===== src/rtl/scope_capture_ctrl.sv =====
// scope_capture_ctrl: scope acquisition sequencer.
// Pre-trigger fill, trigger search, post-trigger fill into circular RAM.
module scope_capture_ctrl #(
  parameter int ADDR_W = 10,
  parameter int DATA_W = 8
) (
  input  logic              clk,
  input  logic              rst,
  input  logic              arm,
  input  logic              abort,
  input  logic              force_trig,
  input  logic              sample_valid,
  input  logic [DATA_W-1:0] sample_in,
  input  logic [DATA_W-1:0] trig_level,
  input  logic              trig_edge,
  input  logic [ADDR_W-1:0] pretrig,
  output logic              wr_en,
  output logic [ADDR_W-1:0] wr_addr,
  output logic [DATA_W-1:0] wr_data,
  output logic              busy,
  output logic              triggered,
  output logic              done,
  output logic [ADDR_W-1:0] trig_addr
);

  localparam int DEPTH = 1 << ADDR_W;

  typedef enum logic [2:0] {
    S_IDLE,
    S_PREFILL,
    S_WAIT,
    S_POST,
    S_DONE
  } state_e;

  state_e            state_q, state_d;
  logic [ADDR_W-1:0] addr_q, addr_d;
  logic [ADDR_W-1:0] pretrig_q, pretrig_d;
  logic [ADDR_W-1:0] pre_cnt_q, pre_cnt_d;
  logic [ADDR_W:0]   post_cnt_q, post_cnt_d;
  logic [DATA_W-1:0] prev_q, prev_d;
  logic              prev_valid_q, prev_valid_d;
  logic              wr_en_q, wr_en_d;
  logic [ADDR_W-1:0] wr_addr_q, wr_addr_d;
  logic [DATA_W-1:0] wr_data_q, wr_data_d;
  logic              triggered_q, triggered_d;
  logic [ADDR_W-1:0] trig_addr_q, trig_addr_d;

  logic              accept;
  logic              rise;
  logic              fall;
  logic              hit;
  logic [ADDR_W:0]   post_init;

  // Trigger qualification on the incoming sample.
  always_comb begin
    accept = sample_valid &&
             ((state_q == S_PREFILL) ||
              (state_q == S_WAIT) ||
              (state_q == S_POST));
    rise = prev_valid_q && (prev_q < trig_level) &&
           (sample_in >= trig_level);
    fall = prev_valid_q && (prev_q >= trig_level) &&
           (sample_in < trig_level);
    hit  = force_trig || (trig_edge ? fall : rise);
    post_init = (ADDR_W+1)'(DEPTH - 1) - {1'b0, pretrig_q};
  end

  // Next-state, write strobe and capture bookkeeping.
  always_comb begin
    state_d      = state_q;
    addr_d       = addr_q;
    pretrig_d    = pretrig_q;
    pre_cnt_d    = pre_cnt_q;
    post_cnt_d   = post_cnt_q;
    prev_d       = prev_q;
    prev_valid_d = prev_valid_q;
    wr_en_d      = 1'b0;
    wr_addr_d    = wr_addr_q;
    wr_data_d    = wr_data_q;
    triggered_d  = triggered_q;
    trig_addr_d  = trig_addr_q;
    if (abort) begin
      state_d     = S_IDLE;
      triggered_d = 1'b0;
    end else begin
      if (accept) begin
        wr_en_d      = 1'b1;
        wr_addr_d    = addr_q;
        wr_data_d    = sample_in;
        addr_d       = addr_q + 1'b1;
        prev_d       = sample_in;
        prev_valid_d = 1'b1;
      end
      unique case (state_q)
        S_IDLE, S_DONE: begin
          if (arm) begin
            addr_d       = '0;
            pretrig_d    = pretrig;
            pre_cnt_d    = '0;
            prev_valid_d = 1'b0;
            triggered_d  = 1'b0;
            state_d = (pretrig == '0) ? S_WAIT : S_PREFILL;
          end
        end
        S_PREFILL: begin
          if (accept) begin
            pre_cnt_d = pre_cnt_q + 1'b1;
            if (pre_cnt_d == pretrig_q) state_d = S_WAIT;
          end
        end
        S_WAIT: begin
          if (accept && hit) begin
            trig_addr_d = addr_q;
            triggered_d = 1'b1;
            post_cnt_d  = post_init;
            state_d = (post_init == '0) ? S_DONE : S_POST;
          end
        end
        S_POST: begin
          if (accept) begin
            post_cnt_d = post_cnt_q - 1'b1;
            if (post_cnt_q == 1) state_d = S_DONE;
          end
        end
        default: state_d = S_IDLE;
      endcase
    end
  end

  // State and datapath registers.
  always_ff @(posedge clk or negedge rst) begin
    if (!rst) begin
      state_q      <= S_IDLE;
      addr_q       <= '0;
      pretrig_q    <= '0;
      pre_cnt_q    <= '0;
      post_cnt_q   <= '0;
      prev_q       <= '0;
      prev_valid_q <= 1'b0;
      wr_en_q      <= 1'b0;
      wr_addr_q    <= '0;
      wr_data_q    <= '0;
      triggered_q  <= 1'b0;
      trig_addr_q  <= '0;
    end else begin
      state_q      <= state_d;
      addr_q       <= addr_d;
      pretrig_q    <= pretrig_d;
      pre_cnt_q    <= pre_cnt_d;
      post_cnt_q   <= post_cnt_d;
      prev_q       <= prev_d;
      prev_valid_q <= prev_valid_d;
      wr_en_q      <= wr_en_d;
      wr_addr_q    <= wr_addr_d;
      wr_data_q    <= wr_data_d;
      triggered_q  <= triggered_d;
      trig_addr_q  <= trig_addr_d;
    end
  end

  assign wr_en     = wr_en_q;
  assign wr_addr   = wr_addr_q;
  assign wr_data   = wr_data_q;
  assign triggered = triggered_q;
  assign trig_addr = trig_addr_q;
  assign done      = (state_q == S_DONE);
  assign busy      = (state_q == S_PREFILL) ||
                     (state_q == S_WAIT) ||
                     (state_q == S_POST);

endmodule


===== config.mk =====
export PLATFORM = ihp-sg13g2
export DESIGN_NAME = scope_capture_ctrl
export DESIGN_NICKNAME = d
export VERILOG_FILES = /design/src/rtl/scope_capture_ctrl.sv
export SDC_FILE = /design/constraint.sdc
export NUM_CORES = 1
export LEC_CHECK = 0
export BUFFER_PORTS_ARGS = -buffer_cell sg13g2_buf_2
export CAP_MARGIN = 20
export CORE_MARGIN = 20
export CORE_UTILIZATION = 37
export CTS_BUF_LIST = sg13g2_buf_16
export DETAILED_ROUTE_END_ITERATION = 7
export PLACE_DENSITY = 0.64
export SKIP_LAST_GASP = 1
export SLEW_MARGIN = 20
export SYNTH_ARGS = -nofsm -noshare
export SYNTH_HDL_FRONTEND = slang
export SYNTH_SLANG_ARGS = --single-unit
export TNS_END_PERCENT = 100

===== constraint.sdc =====
create_clock -name clk -period 2.4 [get_ports clk]
set_input_delay 0.36 -clock clk [delete_from_list [all_inputs] [get_ports clk]]
set_output_delay 0.36 -clock clk [all_outputs]
set_load 0.01 [all_outputs]

## Yosys cells after proc, flatten, opt, wreduce, memory -nomap -nowiden

Cells that the tools add are included.
W data, S select, Z words.

| word-level totals | value |
|---|---|
| bits of input ports | 33 |
| logic and storage cells | 88 |
| bits in registers | 75 |
| output and inout bits | 32 |

| operators by class | value |
|---|---|
| add/sub/neg operators | 4 |
| equality and inequality tests | 16 |
| mux-type cells | 29 |
| magnitude comparators | 4 |
| bitwise gates (word level) | 1 |
| reductions and logical operators | 23 |

Operators with widths:

| operator | count |
|---|---|
| $mux W10 | 5 |
| $mux W3 | 8 |
| $mux W11 | 2 |
| $pmux W11 S2 | 1 |
| $add A10 B1 Y10 const B | 2 |
| $pmux W10 S2 | 1 |
| $ge A8 B8 Y1 | 2 |
| $lt A8 B8 Y1 | 2 |
| $pmux W3 S4 | 1 |
| $eq A11 B1 Y1 const B | 1 |
| $logic_not A11 Y1 | 1 |
| $sub A10 B10 Y11 const A | 1 |
| $sub A11 B1 Y11 const B | 1 |
| $eq A10 B10 Y1 | 1 |
| $logic_not A10 Y1 | 1 |
| $mux W1 | 9 |
| $ne A3 B2 Y1 const B | 3 |
| $ne A3 B3 Y1 const B | 3 |
| $reduce_and A3 Y1 | 3 |
| $reduce_and A4 Y1 | 2 |
| $eq A3 B2 Y1 const B | 2 |
| $logic_and A1 B1 Y1 | 6 |
| $ne A2 B2 Y1 const B | 3 |
| $reduce_and A6 Y1 | 1 |
| other kinds (12) | 15 |

## Depth between registers and ports, before layout

Gate-level depths: netlist of run 1.

| depth | value |
|---|---|
| depth after elaboration | 9 |
| mapped depth | 11 |
| depth with buffers taken out | 8 |

## Least setup slack after synthesis of run 1

No wires, ideal clock.

| timing | value |
|---|---|
| path kind | input-to-reg |
| from | in trig_level[0] |
| to | reg trig_addr_q[1], in the netlist trig_addr[1] |
| data arrival time | 1674 ps |
| setup slack | 604 ps |
| data required time | 2278 ps |
| library setup time | 122 ps |
| stages | 10 |
| path buffers | 2 |
| cells stage by stage | nor2b_2 a221oi_1 a221oi_1 o21ai_1 nor3_2 mux2_1 buf_8 o21ai_1 buf_8 mux2_1 |

| on the way | value |
|---|---|
| cells in the longest elaborated chain, start to end | 7 |
| elaborated cells on any way between the ends | 12 |
| classes of those cells | 4 x order compare; 1 x mux; 7 x reduce/logical |

Ends and longest elaborated chain:

| element | RTL line | source |
|---|---|---|
| from (decl) | 14 | `input logic [DATA_W-1:0] trig_level,` |
| $lt A8 B8 Y1 or $ge A8 B8 Y1 (tied branches) | 61, 63 |  |
| $logic_and A1 B1 Y1 (on tied branches) (2 in series) | 61, 63 |  |
| $mux W1 (*) | 65 | `hit = force_trig \|\| (trig_edge ? fall : rise);` |
| $logic_or A1 B1 Y1 (*) | 65 |  |
| $logic_and A1 B1 Y1 (*) | 113 | `if (accept && hit) begin` |
| $reduce_and A3 Y1 (no line) (*) | - |  |
| to (signal assigned) | 158 | `trig_addr_q <= trig_addr_d;` |
| to (decl) | 47 | `logic [ADDR_W-1:0] trig_addr_q, trig_addr_d;` |

Mark *: on every way between the ends. The rest lies on a longest branch, timed or not.
A chain may end at the register's enable or synchronous reset.

## Worst setup path after layout of run 1

| timing | value |
|---|---|
| from | in trig_level[0] |
| to | reg trig_addr_q[3], in the netlist trig_addr[3] |

The elaborated chain is that of the path after synthesis.

==> flow_metrics.py, run 1 <==
metrics = {
    "status": {
        "status": "complete, but fails checks",
        "violations": "max-fanout violations",
    },
    "sta": {
        "fin_skew_ns": 0.00539,
        "fin_tns_setup_ns": 0,
        "fmax_mhz": 530,
        "fin_crit_ns": 1.89,
        "report.final.slew_viol_count": 0,
        "setup_violations": 0,
        "drv_fanout": 1,
        "relSlewSlack": 0.847,
        "fin_crit_sh": 0.786,
        "finalHoldViolations": 0,
        "rsz0062_at_grt": "no",
        "tightestPinTransition_ns": 0.383,
    },
    "pwr": {
        "total_power_uw": 4630,
        "p_per_area_mw_per_mm2": 499,
        "p_leak_uw": 0.790,
        "vdd_drop_max_mv": 8.20,
    },
    "yosys": {
        "synth_top_area_share": 0.462,
        "synthFlopType": "dfrbpq_1",
        "syn_nets": 523,
        "yosysTopAreaCell": "dfrbpq_1",
        "synth-seq-cells": 75,
        "syn_area_sq_mm": 0.00795,
        "ys_seq_area_frac": 0.462,
        "avgSynthCellArea_sq_um": 16.2,
        "yosysWarnings": 1,
        "synth_cell_types": 34,
        "postSynthCellCount": 490,
        "synth_area_leaders": "dfrbpq_1 (46%), mux2_1 (7.5%), o21ai_1 (5.1%), nand2_1 (3.5%), nor2_1 (3.4%)",
    },
    "drt": {
        "wl_mm": 16.0,
        "metal2Wirelength_mm": 8.08,
        "dr_wl_metal4_microns": 620,
        "drc": 0,
        "route.metal3.wl_mm": 7.35,
        "drt_pass1_iterations": 4,
        "ant_nets": 0,
        "viasPerCell": 6.66,
        "wl_per_cell_microns": 27.8,
        "drt_iter0_drc": 138,
        "via_count": 3848,
    },
    "flow_run": {
        "maxCapViolCount": 0,
    },
    "clock_network": {
        "cts_tree": "built",
        "clk_path_buf_depth": 2,
        "ctsResizeCount": 0,
        "insertion_delay_ns": 0.21,
        "clockRootBuffer": "buf_16",
        "numCtsBuffers": 17,
        "clkSinkCount": 75,
        "cts_setup_buffers": 0,
        "postCtsHoldBufs": 0,
        "clk_pin_slew_ns": 0.02,
        "htree_levels": 4,
    },
    "place": {
        "gp_congestion": 0.517,
        "portBuffers": 64,
        "dp_hpwl_mm": 12.6,
    },
    "critical_path": {
        "worst_r2r_endpoint": "state_q[1]$_DFFE_PN0P_",
        "r2r-start": "pre_cnt_q[2]$_DFFE_PN0P_",
        "crit_fanout": 7,
        "rrSetupSlack_ns": 0.71,
        "worst_setup_path_end_kind": "flop",
        "crit_required_ns": 2.49,
        "reg2regPathDepth": 8,
        "worst_ep_arrival_time_ns": 1.98,
        "crit_type": "in2reg",
        "cp-start-kind": "primary input",
    },
    "die": {
        "top_level_ports": 65,
        "die_w_microns": 187,
        "fp.dieH_microns": 187,
        "initial_utilization": 0.379,
        "dieArea_sq_mm": 0.0348,
        "tapCellCount": 0,
        "core_sq_mm": 0.0210,
        "num_rows": 38,
    },
    "layout": {
        "drive_gt1_frac": 0.152,
        "final_cell_mix": "dfrbpq_1 (75), buf_2 (65), o21ai_1 (45)",
        "fill_cells": 1245,
        "diodes": 0,
        "area_growth_pct": 16.7,
        "layout_commonest_cell": "dfrbpq_1",
        "fin_nets": 608,
    },
    "hold_path": {
        "hold_end": "triggered$_DFFE_PN0P_",
        "min_from": "triggered$_DFFE_PN0P_",
        "hold_class": "reg2reg",
        "hold_path_depth": 2,
    },
    "grt": {
        "antenna_found_initial": 0,
        "grt_pass1_vias": 3951,
        "grt_util_all_layers": 0.0641,
        "grt_max_degree": 17,
        "overflow": 0,
        "grt_pass1_wl_mm": 25.4,
    },
}
worst max-delay path by stage:
| stage | end | slack [ns] | depth (start not counted) | startpoint |
|---|---|---|---|---|
| floorplan | trig_addr[1]$_DFFE_PN0P_ | 0.60 | 10 | trig_level[0] |
| global placement | trig_addr[5]$_DFFE_PN0P_ | 0.37 | 10 | trig_level[0] |
| detailed placement | trig_addr[1]$_DFFE_PN0P_ | 0.30 | 10 | trig_level[0] |
| CTS | trig_addr[3]$_DFFE_PN0P_ | 0.53 | 10 | trig_level[0] |
| global route | trig_addr[5]$_DFFE_PN0P_ | 0.40 | 10 | trig_level[0] |
| finish | trig_addr[3]$_DFFE_PN0P_ | 0.51 | 10 | trig_level[0] |
critical path: stages:
cell and delay, ns:
buf_2 0.06, nor2b_2 0.12, a221oi_1 0.08, a221oi_1 0.21
o21ai_1 0.14, nor3_2 0.16, mux2_1 0.28, o21ai_1 0.14
buf_1 0.22, mux2_1 0.20
state kept, by name (all words and copies together), names as in the netlist:
| signal | cells |
|---|---|
| post_cnt_q | 11 |
| addr_q | 10 |
| pre_cnt_q | 10 |
| pretrig_q | 10 |
| trig_addr | 10 |
| wr_addr | 10 |
| wr_data | 8 |
| state_q | 3 |
| prev_valid_q | 1 |
| triggered | 1 |
| wr_en | 1 |
Yosys cell counts, types with 2 or more instances:
| master | number |
|---|---|
| xnor2_1 | 9 |
| nand3b_1 | 4 |
| nor2_1 | 37 |
| nor3_1 | 13 |
| nand2b_1 | 29 |
| dfrbpq_1 | 75 |
| buf_4 | 3 |
| or4_1 | 3 |
| or2_1 | 8 |
| o21ai_1 | 45 |
| a221oi_1 | 17 |
| a22oi_1 | 6 |
| buf_1 | 21 |
| buf_2 | 6 |
| or3_1 | 9 |
| nor3_2 | 2 |
| mux2_1 | 33 |
| inv_1 | 22 |
| buf_8 | 2 |
| nand2_1 | 38 |
| nand3_1 | 16 |
| nor4_1 | 13 |
| and3_1 | 5 |
| a21oi_1 | 16 |
| a21o_1 | 5 |
| and4_1 | 8 |
| nand4_1 | 7 |
| nor2b_1 | 15 |
| xor2_1 | 11 |
| and2_1 | 8 |
through the flow:
stage | util | hold slack (ns) | worst slack, ns | instance area (sq um) | instances
floorplan | - | 0.292 | 0.604 | 7950 | 490
global placement | 0.404 | 0.289 | 0.374 | 8480 | 556
detailed placement | 0.404 | 0.297 | 0.298 | 8480 | 556
CTS | 0.443 | 0.298 | 0.530 | 9280 | 578
global route | 0.443 | 0.305 | 0.404 | 9280 | 578
finish | 0.443 | 0.295 | 0.513 | 9280 | 578
cell families after synthesis:
| group | Yosys count | share of synthesized area |
|---|---|---|
| multiplexers | 33 | 0.0754 |
| AO/OA/AOI/OAI | 90 | 0.119 |
| buffers and inverters | 55 | 0.0534 |
| AND/OR/NAND/NOR | 217 | 0.253 |
| XOR/XNOR | 20 | 0.0365 |
| flip-flops | 75 | 0.462 |
final cells by class:
class                      instances  area (sq um)  share of cell area
clock inverter                     5          27.2             0.00293
sequential                        75          3670               0.396
multi-input combinational        360          3850               0.415
clock buffer                      17           771              0.0831
timing repair buffer              98           829              0.0894
inverter                          23           127              0.0137
where the power goes:
part	switching [uW]	internal, uW
registers	198	2040
clock network	426	1030
logic	496	441
metal layers:
metal	vias to the layer above	share of wire	GRT usage
Metal5	-	0	0
Metal2	1781	0.50	0.155
Metal4	0	0.039	0.00170
Metal1	1955	-	-
Metal3	112	0.46	0.105
(Power assumes the default switching activity.)
==> inputs of run 2 (changes only) <==
==> constraint.sdc (replaced) <==
create_clock -name clk -period 1.8 [get_ports clk]
set_input_delay 0.27 -clock clk [delete_from_list [all_inputs] [get_ports clk]]
set_output_delay 0.27 -clock clk [all_outputs]
set_load 0.01 [all_outputs]
==> run 2 against run 1 <==
Against the previous run: the flow still finishes with violations (max-fanout violations); die area unchanged; routed wire length about the same; setup slack got worse by 0.36 ns; clock skew increased by 0.011 ns; via count about the same; final cell count increased by 2.4%; clock power increased by 34%; critical path depth decreased by 2; global-route usage about the same; first-iteration DRC count increased by 57%; largest cell class unchanged.
==> flow_metrics.py, run 2 (synthesis results as in run 1) <==
metrics = {
    "die": {
        "die_w_microns": 187,
        "initial_utilization": 0.379,
        "dieArea_sq_mm": 0.0348,
        "top_level_ports": 65,
        "num_rows": 38,
        "fp.dieH_microns": 187,
        "core_sq_mm": 0.0210,
        "tapCellCount": 0,
    },
    "grt": {
        "grt_max_degree": 17,
        "grt_pass1_vias": 4013,
        "grt_pass1_wl_mm": 25.4,
        "antenna_found_initial": 0,
        "grt_util_all_layers": 0.0642,
        "overflow": 0,
    },
    "place": {
        "dp_hpwl_mm": 12.6,
        "gp_congestion": 0.518,
        "portBuffers": 64,
        "pre_cts_slack_ns": -0.00363,
    },
    "sta": {
        "fin_crit_ns": 1.64,
        "drv_fanout": 1,
        "rsz0062_at_grt": "no",
        "report.final.slew_viol_count": 0,
        "fin_tns_setup_ns": 0,
        "worst_slack_ns": 0.156,
        "fin_skew_ns": 0.0165,
        "tightestPinTransition_ns": 0.341,
        "setup_violations": 0,
        "whs_ns": 0.220,
        "fmax_mhz": 608,
        "fin_crit_sh": 0.913,
        "finalHoldViolations": 0,
        "relSlewSlack": 0.864,
    },
    "pwr": {
        "p_clk_frac": 0.313,
        "swShare": 0.240,
        "internal_power_uw": 4700,
        "comb_power_share": 0.206,
        "switchingPower_uw": 1490,
        "p_leak_uw": 0.782,
        "p_seq_frac": 0.480,
        "p_per_area_mw_per_mm2": 657,
        "vdd_drop_max_mv": 14.9,
    },
    "layout": {
        "final_cell_mix": "dfrbpq_1 (75), buf_2 (69), o21ai_1 (45)",
        "area_growth_pct": 18.5,
        "fin_nets": 622,
        "top_register": "post_cnt_q",
        "diodes": 0,
        "final_core_utilization": 0.449,
        "drive_gt1_frac": 0.162,
        "layout_commonest_cell": "dfrbpq_1",
        "largest_register_ffs": 11,
        "fill_cells": 1242,
    },
    "critical_path": {
        "crit_fanout": 7,
        "rrSetupSlack_ns": 0.16,
        "crit_required_ns": 1.87,
        "r2r-start": "pre_cnt_q[2]$_DFFE_PN0P_",
        "worst_setup_path_end_kind": "flop",
        "worst_ep_arrival_time_ns": 1.72,
        "worst_r2r_endpoint": "state_q[1]$_DFFE_PN0P_",
        "cp-start-kind": "flop",
        "crit_type": "reg2reg",
        "reg2regPathDepth": 8,
    },
    "drt": {
        "drt_iter0_drc": 217,
        "via_count": 3847,
        "drc": 0,
        "viasPerCell": 6.50,
        "route.metal3.wl_mm": 7.32,
        "ant_nets": 0,
        "wl_mm": 16.1,
        "wl_per_cell_microns": 27.1,
        "drt_pass1_iterations": 4,
        "metal2Wirelength_mm": 7.99,
        "dr_wl_metal4_microns": 709,
    },
    "clock_network": {
        "cts_setup_buffers": 0,
        "cts_tree": "built",
        "clk_path_buf_depth": 2,
        "clk_pin_slew_ns": 0.02,
        "clkSinkCount": 75,
        "numCtsBuffers": 17,
        "htree_levels": 4,
        "insertion_delay_ns": 0.22,
        "clockRootBuffer": "buf_16",
    },
    "flow_run": {
        "maxCapViolCount": 0,
    },
    "status": {
        "violations": "max-fanout violations",
        "status": "complete, but fails checks",
    },
    "hold_path": {
        "min_from": "pretrig[7]",
        "hold_path_depth": 3,
        "hold_class": "in2reg",
        "hold_end": "pretrig_q[7]$_DFFE_PN0P_",
    },
}
-- run 2: changes by cell type in the layout (fill, tap and decap cells not counted), sizes merged --
| cell | change |
|---|---|
| buf | +14 |
-- run 2: critical path, cell delays in order (launching register included) --
cell,delay [ns]
dfrbpq_1,0.25
and4_2,0.27
and4_1,0.25
a221oi_1,0.06
nand3b_1,0.14
and4_1,0.13
nor2_2,0.11
mux2_1,0.19
nor3_1,0.10
-- run 2: power groups by stage --
stage / clock network [uW] / registers [uW] / logic [uW]
floorplan: 0 / 2900 / 919
global placement: 0 / 2990 / 1250
detailed placement: 0 / 2990 / 1280
CTS: 1970 / 2980 / 1280
global route: 2030 / 3010 / 1420
finish: 1940 / 2970 / 1280
-- run 2: area by class of cell --
type | instances | area, sq um | area share
clock buffer | 17 | 771 | 0.0819
clock inverter | 5 | 27.2 | 0.00289
multi-input combinational | 360 | 3850 | 0.409
sequential | 75 | 3670 | 0.390
inverter | 23 | 127 | 0.0135
timing repair buffer | 112 | 969 | 0.103
-- run 2: worst max path at each step --
stage / start / to / slack, ns / cells past startpoint
final: pre_cnt_q[2]$_DFFE_PN0P_ / state_q[1]$_DFFE_PN0P_ / 0.16 / 8
after global routing: pre_cnt_q[2]$_DFFE_PN0P_ / state_q[1]$_DFFE_PN0P_ / 0.007 / 8
after CTS: pre_cnt_q[2]$_DFFE_PN0P_ / state_q[1]$_DFFE_PN0P_ / 0.12 / 8
after detailed placement: trig_level[0] / trig_addr[6]$_DFFE_PN0P_ / -0.004 / 12
after global placement: trig_level[0] / trig_addr[6]$_DFFE_PN0P_ / 0.07 / 11
after floorplan: trig_level[0] / trig_addr[1]$_DFFE_PN0P_ / 0.09 / 10
-- run 2: metal layers --
layer / share of wire / up-vias / global-route usage
Metal5: 0.0018 / - / 0
Metal4: 0.044 / 5 / 0.00144
Metal3: 0.46 / 126 / 0.107
Metal2: 0.50 / 1732 / 0.154
Metal1: - / 1984 / -
-- run 2: through the flow --
stage	instances	cell area [sq um]	power, uW
after floorplan	490	7950	3820
after global routing	592	9420	6460
final	592	9420	6190
after CTS	592	9410	6230
after detailed placement	570	8620	4270
after global placement	570	8620	4240
-- run 2: timing repair --
item	in CTS	in global routing
resized for setup	0	1
hold buffers	0	0
setup endpoints to repair	0	1
==> inputs of run 3 (changes only) <==
--- a/config.mk
+++ b/config.mk
@@ -12,6 +12,7 @@
 export CTS_BUF_LIST = sg13g2_buf_16
 export DETAILED_ROUTE_END_ITERATION = 7
 export PLACE_DENSITY = 0.64
+export RECOVER_POWER = 25
 export SKIP_LAST_GASP = 1
 export SLEW_MARGIN = 20
 export SYNTH_ARGS = -nofsm -noshare
==> constraint.sdc (replaced) <==
create_clock -name clk -period 2.1 [get_ports clk]
set_input_delay 0.315 -clock clk [delete_from_list [all_inputs] [get_ports clk]]
set_output_delay 0.315 -clock clk [all_outputs]
set_load 0.01 [all_outputs]
==> run 3 against run 2 <==
Against the previous run: the flow still finishes with violations (max-fanout violations); die area stayed put; clock skew shrank 0.012 ns; first-iteration DRC count decreased by 13%; largest cell class unchanged.
==> flow_metrics.py, run 3 (synthesis results as in run 1) <==
metrics = {
    "die": {
        "tapCellCount": 0,
        "num_rows": 38,
        "fp.dieH_microns": 187,
        "dieArea_sq_mm": 0.0348,
        "die_w_microns": 187,
        "initial_utilization": 0.379,
        "top_level_ports": 65,
        "core_sq_mm": 0.0210,
    },
    "grt": {
        "grt_util_all_layers": 0.0651,
        "overflow": 0,
        "grt_pass1_vias": 3931,
        "grt_max_degree": 17,
        "antenna_found_initial": 0,
        "grt_pass1_wl_mm": 25.4,
    },
    "drt": {
        "drt_pass1_iterations": 4,
        "drt_iter0_drc": 189,
        "viasPerCell": 6.52,
        "drc": 0,
        "wl_mm": 16.2,
        "ant_nets": 0,
        "via_count": 3776,
        "wl_per_cell_microns": 27.9,
    },
    "layout": {
        "largest_register_ffs": 11,
        "final_core_utilization": 0.442,
        "fin_nets": 609,
        "final_cell_mix": "dfrbpq_1 (75), buf_2 (56), o21ai_1 (45)",
        "top_register": "post_cnt_q",
        "area_growth_pct": 16.6,
        "fill_cells": 1277,
        "drive_gt1_frac": 0.136,
        "layout_commonest_cell": "dfrbpq_1",
        "diodes": 0,
    },
    "sta": {
        "relSlewSlack": 0.855,
        "drv_fanout": 1,
        "fin_skew_ns": 0.00419,
        "setup_violations": 0,
        "finalHoldViolations": 0,
        "fmax_mhz": 576,
        "tightestPinTransition_ns": 0.363,
        "fin_crit_sh": 0.827,
        "fin_crit_ns": 1.74,
        "fin_tns_setup_ns": 0,
        "report.final.slew_viol_count": 0,
        "rsz0062_at_grt": "no",
    },
    "pwr": {
        "total_power_uw": 5300,
        "comb_power_share": 0.202,
        "p_per_area_mw_per_mm2": 572,
        "internal_power_uw": 4010,
        "vdd_drop_max_mv": 5.61,
        "p_seq_frac": 0.482,
        "swShare": 0.243,
        "p_clk_frac": 0.316,
        "switchingPower_uw": 1290,
        "p_leak_uw": 0.783,
    },
    "clock_network": {
        "numCtsBuffers": 17,
        "postCtsHoldBufs": 0,
        "clk_pin_slew_ns": 0.02,
        "insertion_delay_ns": 0.21,
        "cts_tree": "built",
        "clk_path_buf_depth": 2,
        "ctsResizeCount": 0,
        "clkSinkCount": 75,
        "clockRootBuffer": "buf_16",
        "cts_setup_buffers": 0,
        "htree_levels": 4,
    },
    "critical_path": {
        "worst_ep_arrival_time_ns": 1.81,
        "crit_fanout": 8,
        "worst_setup_path_end_kind": "flop",
        "cp-start-kind": "flop",
        "crit_type": "reg2reg",
        "crit_required_ns": 2.17,
    },
    "hold_path": {
        "hold_class": "in2reg",
    },
    "flow_run": {
        "maxCapViolCount": 0,
    },
    "status": {
        "violations": "max-fanout violations",
        "status": "complete, but fails checks",
    },
    "place": {
        "gp_congestion": 0.515,
        "portBuffers": 64,
        "dp_hpwl_mm": 12.7,
    },
}
run 3: routing by layer:
metal / routed length, microns / GRT usage / part of all wire
Metal2: 8340 / 0.162 / 0.52
Metal3: 7280 / 0.105 / 0.45
Metal4: 567 / 0.000261 / 0.035
Metal5: 0 / 0 / 0
run 3: worst paths after layout:
path | start | end | slack (ns) | cells after the start
max | pre_cnt_q[2]$_DFFE_PN0P_ | state_q[1]$_DFFE_PN0P_ | 0.36 | 8
max in group asynchronous | rst | trig_addr[7]$_DFFE_PN0P_ | 1.11 | 4
min reg2reg | triggered$_DFFE_PN0P_ | triggered$_DFFE_PN0P_ | 0.30 | 2
max reg2reg | pre_cnt_q[2]$_DFFE_PN0P_ | state_q[1]$_DFFE_PN0P_ | 0.36 | 8
min in group asynchronous | rst | triggered$_DFFE_PN0P_ | 0.37 | 1
min | sample_in[1] | wr_data[1]$_DFFE_PN0P_ | 0.27 | 3
run 3: metrics by stage:
step	hold slack [ns]	cells	setup slack [ns]	cell area, sq um
floorplan	0.292	490	0.349	7950
global placement	0.289	557	0.213	8480
detailed placement	0.301	557	0.154	8480
CTS	0.248	579	0.347	9280
global route	0.257	579	0.201	9270
finish	0.272	579	0.363	9270
run 3: cell type report:
class	instances	area, sq um	area share
inverter	23	127	0.0137
sequential	75	3670	0.397
timing repair buffer	99	820	0.0885
multi-input combinational	360	3850	0.415
clock buffer	17	771	0.0832
clock inverter	5	27.2	0.00294
run 3: power groups by stage:
stage / Clock (uW) / Combinational, uW / Sequential, uW
2_1_floorplan: 0 / 788 / 2490
3_3_place_gp: 0 / 1050 / 2570
3_5_place_dp: 0 / 1070 / 2570
4_1_cts: 1700 / 1080 / 2560
5_1_grt: 1760 / 1180 / 2590
6_report: 1680 / 1070 / 2550
run 3: worst max-delay path: stages (launching register included):
cell	delay, ns
dfrbpq_1	0.25
and4_1	0.28
and4_1	0.30
a221oi_1	0.07
nand3b_1	0.15
and4_1	0.13
nor2_2	0.11
mux2_1	0.18
nor3_1	0.11
